### src/rtl/tmds_rx_decoder.sv
// TMDS receive lane: finds the 10-bit symbol boundary from control-token runs,
// holds lock while tokens keep arriving, and decodes data/control symbols.
module tmds_rx_decoder #(
  parameter int unsigned p_lock_count   = 8,
  parameter int unsigned p_search_dwell = 1024,
  parameter int unsigned p_loss_timeout = 4096
) (
  input  logic       i_clk,
  input  logic       i_rst_n,
  input  logic [9:0] i_symbol,
  output logic [7:0] o_data,
  output logic [1:0] o_ctrl,
  output logic       o_de,
  output logic       o_valid,
  output logic       o_locked,
  output logic [3:0] o_offset
);

  localparam int unsigned RUN_W   = $clog2(p_lock_count) + 1;
  localparam int unsigned DWELL_W = $clog2(p_search_dwell) + 1;
  localparam int unsigned LOSS_W  = $clog2(p_loss_timeout) + 1;

  typedef enum logic {SEARCH, LOCKED} state_t;

  state_t              state, state_n;
  logic [RUN_W-1:0]    run_cnt, run_n;
  logic [DWELL_W-1:0]  dwell_cnt, dwell_n;
  logic [LOSS_W-1:0]   loss_cnt, loss_n;
  logic [3:0]          offset_n;

  logic [9:0]  prev_word;
  logic [19:0] window_shifted;
  logic [9:0]  aligned;
  logic        tok_hit;
  logic [1:0]  tok_val;

  logic [9:0]  s1_sym;
  logic        s1_hit;
  logic [1:0]  s1_tok;

  logic [7:0]  t_byte;
  logic [7:0]  d_byte;
  logic        valid_d1;

  // Window holds the previous word in the low half, so bit 0 is the earliest bit.
  assign window_shifted = {i_symbol, prev_word} >> o_offset;
  assign aligned        = window_shifted[9:0];

  always_comb begin
    tok_hit = 1'b1;
    tok_val = 2'b00;
    case (aligned)
      10'b1101010100: tok_val = 2'b00;
      10'b0010101011: tok_val = 2'b01;
      10'b0101010100: tok_val = 2'b10;
      10'b1010101011: tok_val = 2'b11;
      default:        tok_hit = 1'b0;
    endcase
  end

  always_ff @(posedge i_clk or negedge i_rst_n) begin
    if (!i_rst_n) begin
      prev_word <= '0;
      s1_sym    <= '0;
      s1_hit    <= 1'b0;
      s1_tok    <= '0;
    end else begin
      prev_word <= i_symbol;
      s1_sym    <= aligned;
      s1_hit    <= tok_hit;
      s1_tok    <= tok_val;
    end
  end

  always_comb begin
    t_byte    = s1_sym[9] ? ~s1_sym[7:0] : s1_sym[7:0];
    d_byte    = '0;
    d_byte[0] = t_byte[0];
    for (int unsigned i = 1; i < 8; i++) begin
      d_byte[i] = s1_sym[8] ? (t_byte[i] ^ t_byte[i-1]) : ~(t_byte[i] ^ t_byte[i-1]);
    end
  end

  always_ff @(posedge i_clk or negedge i_rst_n) begin
    if (!i_rst_n) begin
      o_data <= '0;
      o_ctrl <= '0;
      o_de   <= 1'b0;
    end else begin
      o_de   <= ~s1_hit;
      o_data <= s1_hit ? 8'h00 : d_byte;
      if (s1_hit) o_ctrl <= s1_tok;
    end
  end

  // Alignment FSM acts on the registered stage-1 hit; lock beats dwell expiry.
  always_comb begin
    state_n  = state;
    run_n    = run_cnt;
    dwell_n  = dwell_cnt;
    loss_n   = loss_cnt;
    offset_n = o_offset;
    case (state)
      SEARCH: begin
        if (s1_hit && (run_cnt >= RUN_W'(p_lock_count - 1))) begin
          state_n = LOCKED;
          run_n   = '0;
          dwell_n = '0;
          loss_n  = '0;
        end else if (dwell_cnt >= DWELL_W'(p_search_dwell - 1)) begin
          offset_n = (o_offset == 4'd9) ? 4'd0 : o_offset + 4'd1;
          run_n    = '0;
          dwell_n  = '0;
        end else begin
          if (!s1_hit)               run_n = '0;
          else if (run_cnt != '1)    run_n = run_cnt + 1'b1;
          if (dwell_cnt != '1)       dwell_n = dwell_cnt + 1'b1;
        end
      end
      LOCKED: begin
        if (s1_hit) begin
          loss_n = '0;
        end else if (loss_cnt >= LOSS_W'(p_loss_timeout - 1)) begin
          state_n  = SEARCH;
          offset_n = (o_offset == 4'd9) ? 4'd0 : o_offset + 4'd1;
          run_n    = '0;
          dwell_n  = '0;
          loss_n   = '0;
        end else if (loss_cnt != '1) begin
          loss_n = loss_cnt + 1'b1;
        end
      end
      default: state_n = SEARCH;
    endcase
  end

  always_ff @(posedge i_clk or negedge i_rst_n) begin
    if (!i_rst_n) begin
      state     <= SEARCH;
      run_cnt   <= '0;
      dwell_cnt <= '0;
      loss_cnt  <= '0;
      o_offset  <= '0;
      valid_d1  <= 1'b0;
      o_valid   <= 1'b0;
    end else begin
      state     <= state_n;
      run_cnt   <= run_n;
      dwell_cnt <= dwell_n;
      loss_cnt  <= loss_n;
      o_offset  <= offset_n;
      valid_d1  <= o_locked;
      o_valid   <= valid_d1;
    end
  end

  assign o_locked = (state == LOCKED);

endmodule

### config.mk
export PLATFORM = ihp-sg13g2
export DESIGN_NAME = tmds_rx_decoder
export DESIGN_NICKNAME = d
export VERILOG_FILES = /design/src/rtl/tmds_rx_decoder.sv
export SDC_FILE = /design/constraint.sdc
export NUM_CORES = 1
export LEC_CHECK = 0
export BUFFER_PORTS_ARGS = -buffer_cell sg13g2_buf_1
export CAP_MARGIN = 30
export CORE_ASPECT_RATIO = 2
export CORE_MARGIN = 20
export CORE_UTILIZATION = 42
export DETAILED_ROUTE_END_ITERATION = 8
export GPL_TIMING_DRIVEN = 0
export PLACE_DENSITY = 0.69
export SKIP_LAST_GASP = 1
export SYNTH_ARGS = -nofsm -noshare
export SYNTH_HDL_FRONTEND = slang
export SYNTH_SLANG_ARGS = --single-unit
### constraint.sdc
create_clock -name i_clk -period 4.3 [get_ports i_clk]
set_input_delay 0.645 -clock i_clk [delete_from_list [all_inputs] [get_ports i_clk]]
set_output_delay 0.645 -clock i_clk [all_outputs]
set_load 0.02 [all_outputs]
==> results of run 1 <==
==> per-layer routing <==
metal | part of all wire | global-route usage | vias up
Metal5 | 0 | 0 | -
Metal4 | 0.068 | 0.00242 | 0
Metal3 | 0.35 | 0.0685 | 104
Metal2 | 0.58 | 0.168 | 1185
Metal1 | - | - | 1337
==> Yosys cell counts <==
master,number,share of area
buf_1,6,0.0068
nand2b_1,4,0.0057
and3_1,3,0.0060
and4_1,6,0.014
or2_1,2,0.0028
a21o_1,4,0.0079
a22oi_1,3,0.0051
inv_2,2,0.0023
xnor2_1,19,0.043
buf_8,5,0.018
a221oi_1,3,0.0068
nand2_1,22,0.025
nand3b_1,4,0.0079
nand3_1,10,0.014
nand4_1,6,0.010
nor4_2,2,0.0068
mux2_2,10,0.031
mux4_1,12,0.072
buf_16,2,0.014
a21oi_1,12,0.017
buf_2,1,0.0014
mux2_1,18,0.051
nor2b_1,2,0.0028
dfrbpq_1,66,0.51
and2_1,9,0.013
nor2_1,36,0.041
o21ai_1,23,0.033
xor2_1,8,0.018
inv_1,9,0.0077
nor3_1,6,0.0085
or2_2,1,0.0017
==> report_power, final <==
group	internal (uW)	switching (uW)
Combinational	25.8	35.1
Clock	565	218
Sequential	840	4.85
Total	1430	258
==> placed cells by master, fill, tap and decap left out <==
| cell type | Yosys | final |
|---|---|---|
| a21o_1 | 4 | 4 |
| a21oi_1 | 12 | 12 |
| a221oi_1 | 3 | 3 |
| a22oi_1 | 3 | 3 |
| and2_1 | 9 | 9 |
| and3_1 | 3 | 3 |
| and4_1 | 6 | 6 |
| buf_1 | 6 | 57 |
| buf_16 | 2 | 18 |
| buf_2 | 1 | 1 |
| buf_8 | 5 | 6 |
| dfrbpq_1 | 66 | 66 |
| inv_1 | 9 | 23 |
| inv_2 | 2 | 2 |
| mux2_1 | 18 | 18 |
| mux2_2 | 10 | 10 |
| mux4_1 | 12 | 12 |
| nand2_1 | 22 | 22 |
| nand2b_1 | 4 | 4 |
| nand3_1 | 10 | 10 |
| nand3b_1 | 4 | 4 |
| nand4_1 | 6 | 6 |
| nor2_1 | 36 | 36 |
| nor2b_1 | 2 | 2 |
| nor3_1 | 6 | 6 |
| nor4_2 | 2 | 2 |
| o21ai_1 | 23 | 23 |
| or2_1 | 2 | 2 |
| or2_2 | 1 | 1 |
| xnor2_1 | 19 | 19 |
| xor2_1 | 8 | 8 |
==> metrics by stage <==
step                hold slack (ns)  utilization  cells  instance area, um^2
detailed placement            0.190        0.458    367                 6760
floorplan                     0.184            -    316                 6390
finish                        0.194        0.514    398                 7590
CTS                           0.197        0.514    398                 7590
global route                  0.201        0.514    398                 7590
global placement              0.188        0.446    344                 6600
==> cell families (layout without fill, tap and decap cells) <==
kind of cell,after synthesis,after routing
AND/OR/NAND/NOR,113,113
flip-flops,66,66
AO/OA/AOI/OAI,45,45
multiplexers,40,40
XOR/XNOR,27,27
buffers and inverters,25,107
==> registers in the layout (all words and copies together), names as in the netlist <==
register / count
o_data: 8
run_cnt: 3
o_de: 1
valid_d1: 1
dwell_cnt: 10
o_valid: 1
o_ctrl: 2
s1_sym: 10
o_locked: 1
o_offset: 4
s1_hit: 1
loss_cnt: 12
s1_tok: 2
prev_word: 10
==> area by class of cell <==
type,count,share of cell area
clock buffers,17,0.0987
flip-flops and latches,66,0.426
multi-input cells,225,0.374
inverters,11,0.00837
plain buffers,14,0.0344
clock inverters,14,0.0100
repair buffers,51,0.0488
==> how the worst max path moves through the flow <==
stage,startpoint,end,slack (ns),depth (start not counted)
global placement,i_rst_n,dwell_cnt[2],1.89,1
CTS,o_offset[3],s1_tok[1],2.19,10
finish,o_offset[3],s1_tok[1],2.18,10
detailed placement,o_offset[3],s1_tok[1],2.20,10
global route,o_offset[3],s1_tok[1],2.07,10
floorplan,i_symbol[5],s1_tok[1],2.64,6
==> worst max-delay path: stages (launching register included) <==
cell,delay [ns]
dfrbpq_1,0.23
buf_16,0.10
buf_1,0.25
buf_16,0.15
buf_1,0.22
mux2_1,0.24
mux4_1,0.25
mux2_2,0.18
nand3b_1,0.13
nor4_2,0.12
mux2_1,0.12
==> out/metrics.csv, run 1 <==
stage,metric,value,unit
run_status,status,"complete, but fails checks",
run_status,violations,max-fanout violations,
layout,area_growth,18.7,%
die,initial_core_util,0.433,
die,taps,0,
worst_setup_path,critPathKind,reg2reg,
timing,rsz0062_at_grt,no,
drt,metal3RoutedLength,3700,um
placement,portBuffers,28,
cts,htree_levels,4,
timing,min_period,2.12,ns
timing,fin_worst_skew,0.00779,ns
drt,wl_metal2,6150,um
timing,timing.final.max_slew_violations,0,
die,die_area,27300,um^2
worst_setup_path,r2r_setup_slack,2.18,ns
synthesis,synthesis.area,6390,um^2
worst_setup_path,crit_path_max_fanout,8,
cts,clkSinkCount,66,
global_route,grt_pass1_vias,2527,
timing,tns,0,ns
synthesis,syn_nets,328,
cts,hold_buffers,0,
worst_setup_path,end_kind,flop,
cts,numCtsBuffers,17,
global_route,overflow,0,
die,die_h,214,um
drt,drtIter0Drc,151,
synthesis,yosys_warnings,1,
cts,clk_latency,0.29,ns
cts,cts_tree,done,
power_and_ir_drop,ir_drop,0.00171,V
layout,layout-drive-gt1-share,0.101,
synthesis,synth-seq-cells,66,
global_route,antenna_found_initial,0,
cts,cts_resized,0,
synthesis,synth_xor_area_frac,0.0613,
global_route,grt_pass1_wl,16500,um
hold_path,hold_end,o_valid,
drt,vias,2626,
die,core_area,14800,um^2
layout,multiInputGateArea,2840,um^2
synthesis,yosys.area_share.simple,0.159,
drt,dr.pass1.iters,5,
placement,place_ws,2.20,ns
power_and_ir_drop,p_leak,0.511,uW
hold_path,min-delay-path-class,reg2reg,
power_and_ir_drop,power,1690,uW
timing,final.setup.worst_slack,2.18,ns
placement,place_hpwl,8330,um
die,row_count,45,
layout,fillers,780,
global_route,grt_max_degree,17,
hold_path,worstHoldStart,valid_d1,
worst_setup_path,reg2reg_to,s1_tok[1],
timing,finalHoldViolCount,0,
synthesis,synth_compound_area_frac,0.0695,
drt,avgRoutedWirePerCell,26.6,um
worst_setup_path,r2r-start,o_offset[3],
timing,slew_headroom,0.879,
timing,post-route-period-util,0.493,
worst_setup_path,rr_worst_depth,10,
job,drv_cap,0,
power_and_ir_drop,pwr_density_cell,223,nW/um^2
layout,regArea,3230,um^2
drt,drc,0,
timing,fmax,472,MHz
die,ios,29,
timing,final-setup-viol-count,0,
synthesis,synth_comb_area_leader,simple AND/OR/NAND/NOR gates,
timing,tightest_slew,0.304,ns
synthesis,synthCells,316,
hold_path,hold_depth,0,
worst_setup_path,start_kind,flop,
cts,postCtsSetupBuffers,0,
synthesis,synth.distinct_cells,31,
cts,cts_root_buffer,buf_8,
drt,ant_nets,0,
global_route,grt_usage,0.0565,
layout,diodes,0,
timing,fanout_violations,1,
synthesis,synthMuxAreaShare,0.154,
drt,detailroute.wirelength.metal4,718,um
cts,clk_pin_slew,0.03,ns
placement,routabilityCongestion,0.499,
cts,clockBufferDepth,2,
drt,wl,10600,um
worst_setup_path,worstPathArrival,2.29,ns
drt,post_drt_via_cell_ratio,6.60,
synthesis,syn-mean-instance-area,20.2,um^2
synthesis,seq_area_frac_synth,0.506,
die,die_w,127,um
layout,nets,398,
worst_setup_path,required,4.47,ns
Note: power is estimated with default switching activity, not from simulation.
==> run 2: changes to the inputs <==
==> constraint.sdc (replaced) <==
create_clock -name i_clk -period 2.1 [get_ports i_clk]
set_input_delay 0.315 -clock i_clk [delete_from_list [all_inputs] [get_ports i_clk]]
set_output_delay 0.315 -clock i_clk [all_outputs]
set_load 0.02 [all_outputs]
==> out/metrics.csv, run 2 (same netlist as run 1, synthesis figures left out) <==
stage,metric,value,unit,change
run_status,status,"complete, but fails checks",,unchanged
run_status,violations,max-fanout violations,,unchanged
global_route,antenna_found_initial,0,,unchanged
cts,clockBufferDepth,2,,unchanged
worst_setup_path,crit_path_max_fanout,8,,unchanged
drt,drc,0,,unchanged
worst_setup_path,slowest_stage,mux2_1,,was buf_1
global_route,grt_usage,0.0566,,was 0.0565
timing,final-setup-viol-count,0,,unchanged
worst_setup_path,rr_worst_depth,10,,unchanged
timing,tns,0,ns,unchanged
layout,mostFrequentLayoutCell,dfrbpq_1,,unchanged
drt,drtIter0Drc,125,,was 151
cts,cts_root_buffer,buf_8,,unchanged
hold_path,hold_depth,1,,was 0
drt,post_drt_via_cell_ratio,6.58,,was 6.60
global_route,grt_max_degree,17,,unchanged
layout,area_growth,18.8,%,was 18.7%
drt,vias,2617,,was 2626
die,initial_core_util,0.433,,unchanged
worst_setup_path,max_stage_delay,0.25,ns,about the same
die,die_area,27300,um^2,unchanged
drt,wl,10600,um,about the same
drt,ant_nets,0,,unchanged
timing,post-route-period-util,0.950,,was 0.493
cts,numCtsBuffers,17,,unchanged
timing,min_period,1.99,ns,was 2.12 ns
cts,htree_levels,4,,unchanged
global_route,grt_pass1_vias,2530,,was 2527
worst_setup_path,worstPathArrival,2.16,ns,was 2.29 ns
layout,diodes,0,,unchanged
worst_setup_path,required,2.27,ns,was 4.47 ns
cts,clk_latency,0.29,ns,about the same
placement,place_hpwl,8330,um,unchanged
worst_setup_path,r2r-start,o_offset[3],,unchanged
timing,finalHoldViolCount,0,,unchanged
worst_setup_path,end_kind,flop,,unchanged
die,core_area,14800,um^2,unchanged
power_and_ir_drop,p_leak,0.510,uW,was 0.511 uW
die,die_h,214,um,unchanged
worst_setup_path,critPathKind,reg2reg,,unchanged
layout,largest_register,loss_cnt,,unchanged
layout,largest_reg_flops,12,,unchanged
timing,fin_worst_skew,0.00785,ns,was 0.00779 ns
worst_setup_path,path_cells,buf_16 -> buf_2 -> buf_16 -> buf_1 -> mux2_1 -> mux4_1 -> mux2_2 -> nand3b_1 -> nor4_2 -> mux2_1,,was buf_16 -> buf_1 -> buf_16 -> buf_1 -> mux2_1 -> mux4_1 -> mux2_2 -> nand3b_1 -> nor4_2 -> mux2_1
layout,nets,398,,unchanged
worst_setup_path,r2r_setup_slack,0.11,ns,was 2.18 ns
placement,routabilityCongestion,0.499,,unchanged
power_and_ir_drop,pwr_density_cell,456,nW/um^2,was 223 nW/um^2
cts,hold_buffers,0,,unchanged
die,die_w,127,um,unchanged
timing,timing.final.max_slew_violations,0,,unchanged
timing,fanout_violations,1,,unchanged
power_and_ir_drop,power,3460,uW,was 1690 uW
hold_path,hold_end,prev_word[7],,was o_valid
timing,tightest_slew,0.303,ns,was 0.304 ns
cts,postCtsSetupBuffers,0,,unchanged
worst_setup_path,start_kind,flop,,unchanged
hold_path,worstHoldStart,i_symbol[7],,was valid_d1
global_route,grt_pass1_wl,16600,um,was 16500 um
timing,fmax,501,MHz,was 472 MHz
die,taps,0,,unchanged
cts,clk_pin_slew,0.03,ns,about the same
timing,rsz0062_at_grt,no,,unchanged
die,ios,29,,unchanged
job,drv_cap,0,,unchanged
cts,cts_tree,done,,unchanged
die,row_count,45,,unchanged
power_and_ir_drop,ir_drop,0.00350,V,was 0.00171 V
drt,avgRoutedWirePerCell,26.5,um,was 26.6 um
worst_setup_path,reg2reg_to,s1_tok[1],,unchanged
layout,layout-drive-gt1-share,0.106,,was 0.101
cts,clkSinkCount,66,,unchanged
placement,portBuffers,28,,unchanged
global_route,overflow,0,,unchanged
drt,dr.pass1.iters,4,,was 5
timing,slew_headroom,0.879,,about the same
hold_path,min-delay-path-class,in2reg,,was reg2reg
layout,layout_common_cells,"66 x dfrbpq_1, 55 x buf_1, 36 x nor2_1",,"was 66 x dfrbpq_1, 57 x buf_1, 36 x nor2_1"
-- run 2: critical path: cells and delay by family (launching register included) --
kind / cells / cell delay (ns)
muxes: 4 / 0.80
buffers and inverters: 4 / 0.60
and+or+nand+nor: 2 / 0.25
DFF: 1 / 0.23
-- run 2: routing by layer --
layer   up-vias  track usage  wire length (um)
Metal1     1339            -                 -
Metal2     1177        0.168              6150
Metal3      101       0.0685              3670
Metal4        0      0.00242               737
Metal5        -            0                 0
-- run 2: repair_timing --
item                                    4_1_cts  5_1_grt
endpoints found under the setup margin        1        2
pin swaps                                     0        0
gates resized for setup                       1        1
hold endpoints to repair                      0        0
-- run 2: cell type report --
type,count,area (um^2)
fill,783,7190
multi-input combinational,225,2840
inverter,11,63.5
buffer,14,261
timing repair buffer,51,374
clock inverter,14,76.2
clock buffer,17,749
sequential,66,3230
-- run 2: how the worst max path moves through the flow --
stage | start | end | slack, ns | cells past startpoint
2_1_floorplan | o_offset[1] | s1_tok[1] | 0.65 | 7
3_3_place_gp | i_rst_n | dwell_cnt[2] | 0.02 | 1
3_5_place_dp | o_offset[3] | s1_tok[1] | 0.004 | 10
4_1_cts | o_offset[1] | s1_tok[1] | 0.02 | 9
5_1_grt | o_offset[3] | s1_tok[1] | 0.008 | 10
6_report | o_offset[3] | s1_tok[1] | 0.11 | 10
-- run 2: per-stage QoR --
stage,hold slack [ns],utilization,cells,cell area [um^2],setup slack [ns]
2_1_floorplan,0.184,-,316,6390,0.652
3_3_place_gp,0.188,0.446,344,6600,0.0184
3_5_place_dp,0.190,0.458,367,6760,0.00364
4_1_cts,0.120,0.514,398,7590,0.0209
5_1_grt,0.124,0.514,398,7590,0.00800
6_report,0.153,0.514,398,7590,0.105
-- run 2: power by group --
| part | total [uW] | internal [uW] | switching (uW) |
|---|---|---|---|
| combinational | 125 | 52.8 | 72.3 |
| clock | 1610 | 1160 | 448 |
| sequential | 1730 | 1720 | 9.95 |
| total | 3460 | 2930 | 530 |
